File: src/rtl/adex_neuron_array.sv
// rtl/adex_neuron_array.sv - time-multiplexed AdEx neuron array with refractory period and AER spike output
// Optional per-channel spike counters are enabled by defining ADEX_SPIKE_COUNT_EN.
module adex_neuron_array #(
  parameter int WIDTH       = 8,
  parameter int N_NEURONS   = 4,
  parameter int LEAK_SHIFT  = 3,
  parameter int V_T         = 150,
  parameter int THRESH      = 200,
  parameter int V_RESET     = 20,
  parameter int B_INC       = 16,
  parameter int ADAPT_SHIFT = 4,
  parameter int REFRAC      = 2,
  localparam int CH_W       = $clog2(N_NEURONS)
) (
  input  logic                       clk,
  input  logic                       rst_n,
  input  logic                       en_i,
  input  logic [N_NEURONS*WIDTH-1:0] current_i,
  input  logic [CH_W-1:0]            mon_sel_i,
  output logic [N_NEURONS-1:0]       spike_o,
  output logic                       aer_valid_o,
  output logic [CH_W-1:0]            aer_addr_o,
  output logic [WIDTH-1:0]           state_o,
  output logic [WIDTH-1:0]           w_out_o,
  output logic [7:0]                 count_out_o
);

  typedef enum logic {ST_INTEGRATE, ST_REFRACTORY} st_e;

  localparam int AW   = WIDTH + 3;
  localparam int WP1  = WIDTH + 1;
  localparam int RC_W = (REFRAC > 0) ? $clog2(REFRAC + 1) : 1;

  logic [WIDTH-1:0]     v_q  [N_NEURONS];
  logic [WIDTH-1:0]     w_q  [N_NEURONS];
  logic [RC_W-1:0]      rc_q [N_NEURONS];
  st_e                  st_q [N_NEURONS];
  logic [CH_W-1:0]      ch_q;
  logic [N_NEURONS-1:0] spike_q;
  logic                 aer_valid_q;
  logic [CH_W-1:0]      aer_addr_q;

  logic [WIDTH-1:0] v_cur, w_cur, i_cur, v_calc, v_d, w_d, w_dec;
  logic [RC_W-1:0]  rc_cur, rc_d;
  st_e              st_cur, st_d;
  logic [AW-1:0]    exp_t, sum;
  logic [WIDTH:0]   w_sum;
  logic             fire;

  assign v_cur  = v_q[ch_q];
  assign w_cur  = w_q[ch_q];
  assign rc_cur = rc_q[ch_q];
  assign st_cur = st_q[ch_q];
  assign i_cur  = current_i[ch_q*WIDTH +: WIDTH];

  // Unsigned operands widened by 3 bits so the sum's MSB acts as the sign for clamping.
  always_comb begin
    exp_t = (v_cur >= WIDTH'(V_T)) ? (AW'(v_cur) - AW'(V_T)) : '0;
    sum   = AW'(v_cur) - AW'(v_cur >> LEAK_SHIFT) + AW'(i_cur) - AW'(w_cur) + exp_t;
    if (sum[AW-1])             v_calc = '0;
    else if (|sum[AW-2:WIDTH]) v_calc = '1;
    else                       v_calc = sum[WIDTH-1:0];
  end

  always_comb begin
    st_d = st_cur;
    v_d  = v_cur;
    rc_d = rc_cur;
    fire = 1'b0;
    case (st_cur)
      ST_INTEGRATE: begin
        if (v_calc >= WIDTH'(THRESH)) begin
          fire = 1'b1;
          v_d  = WIDTH'(V_RESET);
          rc_d = RC_W'(REFRAC);
          st_d = (REFRAC > 0) ? ST_REFRACTORY : ST_INTEGRATE;
        end else begin
          v_d = v_calc;
        end
      end
      ST_REFRACTORY: begin
        v_d  = WIDTH'(V_RESET);
        rc_d = rc_cur - RC_W'(1);
        if (rc_cur <= RC_W'(1)) st_d = ST_INTEGRATE;
      end
      default: st_d = ST_INTEGRATE;
    endcase
  end

  always_comb begin
    w_dec = w_cur - (w_cur >> ADAPT_SHIFT);
    w_sum = {1'b0, w_dec} + (fire ? WP1'(B_INC) : '0);
    w_d   = w_sum[WIDTH] ? '1 : w_sum[WIDTH-1:0];
  end

  always_ff @(posedge clk or negedge rst_n) begin
    if (!rst_n) begin
      for (int k = 0; k < N_NEURONS; k++) begin
        v_q[k]  <= '0;
        w_q[k]  <= '0;
        rc_q[k] <= '0;
        st_q[k] <= ST_INTEGRATE;
      end
      ch_q        <= '0;
      spike_q     <= '0;
      aer_valid_q <= 1'b0;
      aer_addr_q  <= '0;
    end else if (en_i) begin
      v_q[ch_q]   <= v_d;
      w_q[ch_q]   <= w_d;
      rc_q[ch_q]  <= rc_d;
      st_q[ch_q]  <= st_d;
      ch_q        <= (ch_q == CH_W'(N_NEURONS - 1)) ? '0 : ch_q + CH_W'(1);
      spike_q     <= fire ? (N_NEURONS'(1) << ch_q) : '0;
      aer_valid_q <= fire;
      if (fire) aer_addr_q <= ch_q;
    end else begin
      spike_q     <= '0;
      aer_valid_q <= 1'b0;
    end
  end

  assign spike_o     = spike_q;
  assign aer_valid_o = aer_valid_q;
  assign aer_addr_o  = aer_addr_q;
  assign state_o     = v_q[mon_sel_i];
  assign w_out_o     = w_q[mon_sel_i];

`ifdef ADEX_SPIKE_COUNT_EN
  logic [7:0] cnt_q [N_NEURONS];

  // Counters stick at 255 rather than wrapping.
  always_ff @(posedge clk or negedge rst_n) begin
    if (!rst_n) begin
      for (int k = 0; k < N_NEURONS; k++) cnt_q[k] <= '0;
    end else if (en_i && fire && (cnt_q[ch_q] != 8'hFF)) begin
      cnt_q[ch_q] <= cnt_q[ch_q] + 8'd1;
    end
  end

  assign count_out_o = cnt_q[mon_sel_i];
`else
  assign count_out_o = 8'd0;
`endif

endmodule

File: config.mk
export PLATFORM = asap7
export DESIGN_NAME = adex_neuron_array
export DESIGN_NICKNAME = d
export VERILOG_FILES = /design/src/rtl/adex_neuron_array.sv
export SDC_FILE = /design/constraint.sdc
export NUM_CORES = 1
export LEC_CHECK = 0
export BUFFER_PORTS_ARGS = -buffer_cell BUFx2_ASAP7_75t_R
export CORE_MARGIN = 1
export CORE_UTILIZATION = 36
export CORNER = BC
export DETAILED_ROUTE_END_ITERATION = 8
export PLACE_DENSITY = 0.57
export SLEW_MARGIN = 40
export SYNTH_ARGS = -nofsm -noshare
export SYNTH_HDL_FRONTEND = slang
export SYNTH_SLANG_ARGS = --single-unit
File: constraint.sdc
# times in ps, capacitances in fF
create_clock -name clk -period 760 [get_ports clk]
set_input_delay 38 -clock clk [delete_from_list [all_inputs] [get_ports clk]]
set_output_delay 38 -clock clk [all_outputs]
set_load 2 [all_outputs]
==> results_dict.tcl, run 1 <==
set metrics [dict create \
    place_congestion 0.5768 \
    wire_per_inst_um 2.213 \
    fmax_ghz 1.448 \
    grt_max_degree 56 \
    fin_crit_sh_pct 90.84 \
    cp-start-kind "register" \
    holdBufCountCts 0 \
    skew_ps 3.822 \
    fin_nets 943 \
    synthDistinctLibCells 37 \
    worst_slew_pin_slew_ps 181.2 \
    yosysMostFrequentCell "AO21x1" \
    end_kind "register" \
    firstDrtPassIters 4 \
    io_pins 68 \
    yosysSeqAreaShare_pct 33.20 \
    rsz0062_at_grt "no" \
    htree_levels 3 \
    dp_hpwl_mm 1.604 \
    cts_buffers 9 \
    root_buffer "BUFx4" \
    status "completed" \
    arrival_ps 726 \
    synth_top_area_share_pct 33.20 \
    ys.flop_type "DFFASRHQNx1" \
    drive_above_1_share_pct 33.30 \
    cpPeakStageDelay_ps 85 \
    die_x_um 18.42 \
    die_area_um2 339.3 \
    path_buf_inv 3 \
    hold_viol 0 \
    cts_buffer_depth 2 \
    grt_usage_pct 8.081 \
    drc_errors 0 \
    post_cts_resized 0 \
    io_buffer_count 59 \
    clkTransAtPathRegs_ps 21 \
    fp.dieH_um 18.42 \
    synthArstFlopShare_pct 100.0 \
    drtIter0Drc 99 \
    overflow 0 \
    antenna_left 0 \
    yosysTopAreaCell "DFFASRHQNx1" \
    placementRows 60 \
    crit_chain "BUFx6f > NAND2x1 > OA211x2 > NOR2x1 > INVx1 > AO21x1 > OAI21x1 > OR2x2 > FAx1 > FAx1 > FAx1 > INVx1 > FAx1 > MAJx2 > AO221x1 > AND2x2 > OA22x2 > AND2x4 > OA21x2 > AND4x1 > OR2x2 > OA21x2" \
    cts.sinks 85 \
    worst_ep_required_time_ps 795 \
    yosysWarnings 1 \
    syn-cell-area_um2 97.06 \
    ys_top_cells_by_area "DFFASRHQNx1 (33%), AO21x1 (9.3%), NAND2x1 (6.7%)" \
    finalSetupTns_ps 0 \
    critPathKind "reg2reg" \
    grt_pass1_wl_mm 3.451 \
    clk_latency_ps 50 \
    crit_family "adder cells" \
    drv_cap 0 \
    viasPerCell 6.966 \
    cts_tree "done" \
    synthCells 773 \
    setup_viol 0 \
    area_growth_pct 11.21 \
    ys_ff_latch 85 \
    routed_wl_mm 2.233 \
    start_util_pct 36.62 \
    fin_crit_ps 690.4 \
    floorplan.core_area_um2 265.1 \
    grt_pass1_vias 6261 \
    n_antenna_cell 0 \
    vias 7029 \
    postCtsSetupBuffers 0 \
    critPathMaxFanout 36 \
    finalMaxSlewViolations 0 \
    hp-class "in2async" \
    crit_slowest_cell "DFFASRHQNx1" \
    cpMostUsedCell "FAx1" \
    avgSynthCellArea_um2 0.1256 \
    relSlewSlack_pct 43.37 \
    synth_common_cells "AO21x1 (103), INVx1 (86), DFFASRHQNx1 (85), NAND2x1 (74), NOR2x1 (71)" \
]
[path summary, 6_finish.rpt]
| check | endpoint | slack [ps] | start | cells past startpoint |
|---|---|---|---|---|
| worst max-delay path | w_q[17] | 70 | ch_q[1] | 22 |
| worst min-delay path | w_q[3] | 3 | rst_n | 1 |
| worst max register to register | w_q[17] | 70 | ch_q[1] | 22 |
| worst min register to register | rc_q[2] | 48 | rc_q[2] | 2 |
| max in group asynchronous | st_q[0] | 639 | rst_n | 2 |
| min in group clk | ch_q[0] | 16 | en_i | 2 |
[logic make-up (layout without fill, tap and decap cells)]
family | count (synthesis) | in the layout | share of synthesized area (%)
flops | 85 | 85 | 33.20
xor+xnor | 21 | 21 | 3.470
other cells | 2 | 93 | 0.09013
compound gates | 248 | 248 | 26.86
fa+ha+maj | 29 | 29 | 5.573
simple gates | 240 | 240 | 22.02
buf+inv | 148 | 173 | 8.788
[cells in the final DEF (no fill, tap or decap), types with 11 or more instances in the layout]
master / Yosys / final
AND2x2: 38 / 38
AND3x1: 12 / 11
AO21x1: 103 / 103
AO21x2: 16 / 16
BUFx2: 57 / 60
DFFASRHQNx1: 85 / 85
FAx1: 22 / 22
INVx1: 86 / 86
NAND2x1: 74 / 74
NOR2x1: 71 / 71
OA211x2: 54 / 54
OA21x2: 39 / 39
OAI21x1: 11 / 11
OR2x2: 24 / 24
TIEHIx1: 1 / 85
XNOR2x2: 15 / 15
[sequential cells by signal, indices dropped and copies added (netlist names)]
register,count
st_q,4
w_q,32
rc_q,8
ch_q,2
spike_o,4
v_q,32
aer_addr_o,2
aer_valid_o,1
[cell type report]
class                      instances  area [um2]
clock buffer                      13       1.633
timing repair buffer              70       5.963
sequential                        85       32.22
tap                              120       3.499
tie                               93       4.068
inverter                          87       3.820
clock inverter                     3      0.4957
fill                            1388       157.1
multi-input combinational        538       56.24
[routing by layer]
metal / share of wire [%] / wire, um / track usage (%)
M2: 43 / 959 / 20.25
M3: 47 / 1058 / 15.75
M4: 8.0 / 178 / 1.802
M5: 1.7 / 37 / 1.791
M6: 0 / 0 / 0
M7: 0 / 0 / 0
[stage by stage]
stage | util, % | std cells | setup slack [ps] | hold slack, ps | cell area [um2]
after floorplan | - | 864 | 99.25 | 21.10 | 101.0
final | 40.72 | 1009 | 69.60 | 2.522 | 107.9
after detailed placement | 39.81 | 991 | 77.97 | 47.40 | 105.5
after global placement | 39.56 | 989 | 82.09 | 47.50 | 104.9
after CTS | 40.61 | 1007 | 71.17 | 3.964 | 107.6
after global routing | 40.72 | 1009 | 44.78 | 4.430 | 107.9
Power of run 1 is left out: the tool's default activity adds up to more than one toggle a clock period on the data nets, which glitch-free logic cannot reach.
==> inputs of run 2 (changes only) <==
--- a/config.mk
+++ b/config.mk
@@ -10,6 +10,7 @@
 export CORE_UTILIZATION = 36
 export CORNER = BC
 export DETAILED_ROUTE_END_ITERATION = 8
+export HOLD_SLACK_MARGIN = 15.0
 export PLACE_DENSITY = 0.57
 export SLEW_MARGIN = 40
 export SYNTH_ARGS = -nofsm -noshare
==> constraint.sdc (replaced) <==
# times in ps, capacitances in fF
create_clock -name clk -period 703 [get_ports clk]
set_input_delay 35.15 -clock clk [delete_from_list [all_inputs] [get_ports clk]]
set_output_delay 35.15 -clock clk [all_outputs]
set_load 2 [all_outputs]
==> run 2 against run 1 <==
  * Die area stayed put
  * Critical path type unchanged
  * Maximum frequency increased by 2.6%
  * Sequential cell count stayed put
  * Clock skew is 1.4 ps higher
  * Utilization down 0.11 points
  * Cell count grew 0.40%
  * Via count shrank 1.7%
  * Hold slack better by 15 ps
  * Register-to-register slack worse by 40 ps
  * First-iteration DRC count grew 37%
==> results_dict.tcl, run 2 (same netlist as run 1, synthesis figures left out) <==
set metrics [dict create \
    cpPeakStageDelay_ps 66 \
    overflow 0 \
    n_antenna_cell 0 \
    fmax_ghz 1.485 \
    reg_top3 "v_q x32, w_q x32, rc_q x8" \
    place_congestion 0.5855 \
    critPathMaxFanout 38 \
    critPathKind "reg2reg" \
    holdBufCountCts 3 \
    start_util_pct 36.62 \
    cts_tree "done" \
    relSlewSlack_pct 42.08 \
    fin_nets 947 \
    final_cell_mix "AO21x1 (103), INVx1 (86), DFFASRHQNx1 (85), TIEHIx1 (85), NAND2x1 (74)" \
    crit_slowest_cell "FAx1" \
    hp-class "in2async" \
    rsz0062_at_grt "no" \
    hold_viol 0 \
    crit_family "compound AO/OA/AOI/OAI gates" \
    crit_chain "BUFx6f > NAND2x1 > OA211x2 > AO21x1 > AO21x1 > AO21x1 > OAI21x1 > OR2x2 > FAx1 > FAx1 > FAx1 > INVx1 > FAx1 > MAJx2 > AO221x1 > AND2x2 > OA22x2 > AND2x4 > OA21x2 > AND4x1 > OR2x2 > OA21x2" \
    placementRows 60 \
    grt_pass1_vias 6244 \
    fin_crit_sh_pct 95.76 \
    htree_levels 3 \
    cp-start-kind "register" \
    dp_hpwl_mm 1.610 \
    drv_cap 0 \
    worst_slew_pin_slew_ps 185.4 \
    grt_usage_pct 7.961 \
    floorplan.core_area_um2 265.1 \
    fin_hold_ws_ps 17.72 \
    postCtsSetupBuffers 0 \
    io_pins 68 \
    worst_ep_required_time_ps 741 \
    vias 6913 \
    firstDrtPassIters 4 \
    status "completed" \
    finalSetupTns_ps 0 \
    cts_buffers 9 \
    arrival_ps 711 \
    end_kind "register" \
    setup_viol 0 \
    root_buffer "BUFx4" \
    post_cts_resized 0 \
    skew_ps 5.245 \
    cpMostUsedCell "FAx1" \
    viasPerCell 6.824 \
    routed_wl_mm 2.210 \
    io_buffer_count 59 \
    drive_above_1_share_pct 33.59 \
    wire_per_inst_um 2.182 \
    fin_crit_ps 673.2 \
    fin_util_pct 40.61 \
    final_common_cell "AO21x1" \
    cts.sinks 85 \
    clkTransAtPathRegs_ps 21 \
    die_x_um 18.42 \
    grt_max_degree 60 \
    area_growth_pct 10.91 \
    path_buf_inv 2 \
    drtIter0Drc 136 \
    cts_buffer_depth 2 \
    grt_pass1_wl_mm 3.415 \
    clk_latency_ps 53 \
    fp.dieH_um 18.42 \
    drc_errors 0 \
    ff2ff_setup_slack_ps 30 \
    antenna_left 0 \
    die_area_um2 339.3 \
    finalMaxSlewViolations 0 \
]
[run 2: worst register-to-register path, delay by kind of cell, from the launching register on]
kind	cells	stage delay, ps
AO/OA/AOI/OAI	9	230
adder cells (fa/ha/maj)	5	195
AND/OR/NAND/NOR	6	148
flip-flops	1	47
buffers and inverters	2	41
[run 2: metrics by stage]
step                      cell area [um2]  setup slack, ps  cells
after floorplan                     101.0            42.25    864
after global placement              105.1            48.66    992
after detailed placement            105.7            42.53    994
after CTS                           107.6            37.98   1013
after global routing                107.6            9.004   1013
final                               107.6            29.80   1013
[run 2: routing by layer]
metal | up-vias | GRT usage (%) | routed length (um)
M7 | - | 0 | 0
M2 | 3898 | 19.34 | 901
M4 | 35 | 2.156 | 190
M1 | 2633 | - | -
M5 | 0 | 1.555 | 34
M6 | 0 | 0 | 0
M3 | 347 | 15.89 | 1084
[run 2: layout make-up]
| type | count | area, um2 |
|---|---|---|
| fillers | 1387 | 157.4 |
| multi-input cells | 538 | 56.24 |
| well taps | 120 | 3.499 |
| clock buffers | 10 | 1.152 |
| tie cells | 93 | 4.068 |
| repair buffers | 74 | 6.094 |
| flip-flops and latches | 85 | 32.22 |
| inverters | 87 | 3.820 |
| clock inverters | 6 | 0.5540 |
[run 2: path summary, 6_finish.rpt]
kind                               from         end  depth (start not counted)
max in group asynchronous         rst_n  spike_o[1]                          3
worst min register to register  rc_q[6]     rc_q[6]                          2
worst max register to register  ch_q[1]     w_q[26]                         22
min in group clk                   en_i     ch_q[0]                          3
worst max-delay path            ch_q[1]     w_q[26]                         22
worst min-delay path              rst_n     v_q[28]                          3
Power of run 2 is left out for the same reason.
==> inputs of run 3 (changes only) <==
--- a/config.mk
+++ b/config.mk
@@ -11,6 +11,7 @@
 export CORNER = BC
 export DETAILED_ROUTE_END_ITERATION = 8
 export HOLD_SLACK_MARGIN = 15.0
+export MAX_ROUTING_LAYER = M5
 export PLACE_DENSITY = 0.57
 export SLEW_MARGIN = 40
 export SYNTH_ARGS = -nofsm -noshare
==> run 3 against run 2 <==
  * Non-clock buffer count did not move
  * Utilization increased by 0.18 points
  * Critical endpoint is now w_q[2]
  * Sequential cell count unchanged
  * Die area did not move
  * Maximum frequency rose by 0.46%
  * Sequential share of layout area decreased by 0.13 points
  * Highest routed layer unchanged
==> results_dict.tcl, run 3 (same netlist as run 1, synthesis figures left out) <==
set metrics [dict create \
    status "completed" \
    crit_slowest_cell "FAx1" \
    n_antenna_cell 0 \
    fin_nets 947 \
    worst_slew_pin_slew_ps 179.9 \
    crit_start "ch_q[1]" \
    place_area_um2 105.8 \
    antenna_left 0 \
    place_congestion 0.6570 \
    finalSetupTns_ps 0 \
    postCtsSetupBuffers 0 \
    dp_hpwl_mm 1.606 \
    skew_ps 3.857 \
    cpMostUsedCell "FAx1" \
    cts_tree "done" \
    drc_errors 0 \
    fmax_ghz 1.492 \
    relSlewSlack_pct 43.78 \
    floorplan.core_area_um2 265.1 \
    fin_hold_ws_ps 21.92 \
    fin_crit_ps 670.1 \
    routed_wl_mm 2.231 \
    die_area_um2 339.3 \
    io_pins 68 \
    hp-class "in2async" \
    setup_viol 0 \
    reg2reg_from "ch_q[1]" \
    reg2reg_to "w_q[2]" \
    fp.dieH_um 18.42 \
    final_cell_mix "AO21x1 (103), INVx1 (86), DFFASRHQNx1 (85), TIEHIx1 (85), NAND2x1 (74)" \
    firstDrtPassIters 4 \
    vias 7065 \
    ff2ff_setup_slack_ps 33 \
    clkTransAtPathRegs_ps 20 \
    endpoint "w_q[2]" \
    reg_top3 "v_q x32, w_q x32, rc_q x8" \
    fin_crit_sh_pct 95.32 \
    worstRegToRegCells 22 \
    area_growth_pct 11.39 \
    overflow 0 \
    cts.sinks 85 \
    path_buf_inv 2 \
    grt_usage_pct 10.49 \
    drv_cap 0 \
    path_depth 22 \
    htree_levels 3 \
    io_buffer_count 59 \
    cp-start-kind "register" \
    critPathMaxFanout 38 \
    critPathKind "reg2reg" \
    cpPeakStageDelay_ps 66 \
    grt_max_degree 59 \
    crit_chain "BUFx6f > NAND2x1 > OA211x2 > AO21x1 > AO21x1 > AO21x1 > OAI21x1 > OR2x2 > FAx1 > FAx1 > FAx1 > INVx1 > FAx1 > MAJx2 > AO221x1 > AND2x2 > OA22x2 > AND2x4 > OA21x2 > AND4x1 > OR2x2 > OA21x2" \
    arrival_ps 706 \
    grt_pass1_wl_mm 3.465 \
    end_kind "register" \
    drive_above_1_share_pct 33.59 \
    stdcell_area_um2 108.1 \
    crit_family "compound AO/OA/AOI/OAI gates" \
    placementRows 60 \
    finalMaxSlewViolations 0 \
    viasPerCell 6.974 \
    root_buffer "BUFx4" \
    worst_ep_required_time_ps 739 \
    post_cts_resized 0 \
    die_x_um 18.42 \
    wire_per_inst_um 2.202 \
    grt_pass1_vias 6345 \
    drtIter0Drc 192 \
    start_util_pct 36.62 \
    clk_latency_ps 51 \
    cts_buffers 9 \
    hold_viol 0 \
    cts_buffer_depth 2 \
    rsz0062_at_grt "no" \
    final_common_cell "AO21x1" \
]
## run 3: worst min-delay path by stage
stage	endpoint	slack, ps	cells after the start
final	v_q[12]	22	3
after global routing	ch_q[0]	21	3
after CTS	v_q[28]	21	3
after detailed placement	rc_q[2]	47	2
after global placement	rc_q[6]	47	2
after floorplan	aer_addr_o[0]	18	0
## run 3: tightest hold or removal path: cells and delay by family
kind | cells | cell delay [ps]
buffers and inverters | 3 | 62
## run 3: routing by layer
metal / GRT usage [%] / up-vias / wire [um]
M7: - / - / 0
M6: - / 0 / 0
M5: 1.414 / 0 / 29
M4: 1.871 / 36 / 179
M3: 16.15 / 380 / 1099
M2: 19.87 / 4016 / 922
M1: - / 2633 / -
## run 3: timing repair
item / in CTS / in global routing
endpoints found under the hold margin: 29 / 0
setup endpoints to repair: 0 / 0
hold buffers: 3 / 0
## run 3: final cells by class
class | count | area (um2)
clock buffer | 13 | 1.852
clock inverter | 3 | 0.2624
fill | 1370 | 157.0
inverter | 87 | 3.820
multi-input combinational | 538 | 56.24
sequential | 85 | 32.22
tap | 120 | 3.499
tie | 93 | 4.068
timing repair buffer | 74 | 6.153
## run 3: through the flow
step / util (%) / instances / worst slack, ps
6_report: 40.79 / 1013 / 32.88
5_1_grt: 40.79 / 1013 / 12.20
4_1_cts: 40.79 / 1013 / 39.85
3_5_place_dp: 39.91 / 994 / 43.97
3_3_place_gp: 39.66 / 992 / 49.09
2_1_floorplan: - / 864 / 42.25
Power of run 3 is left out for the same reason.
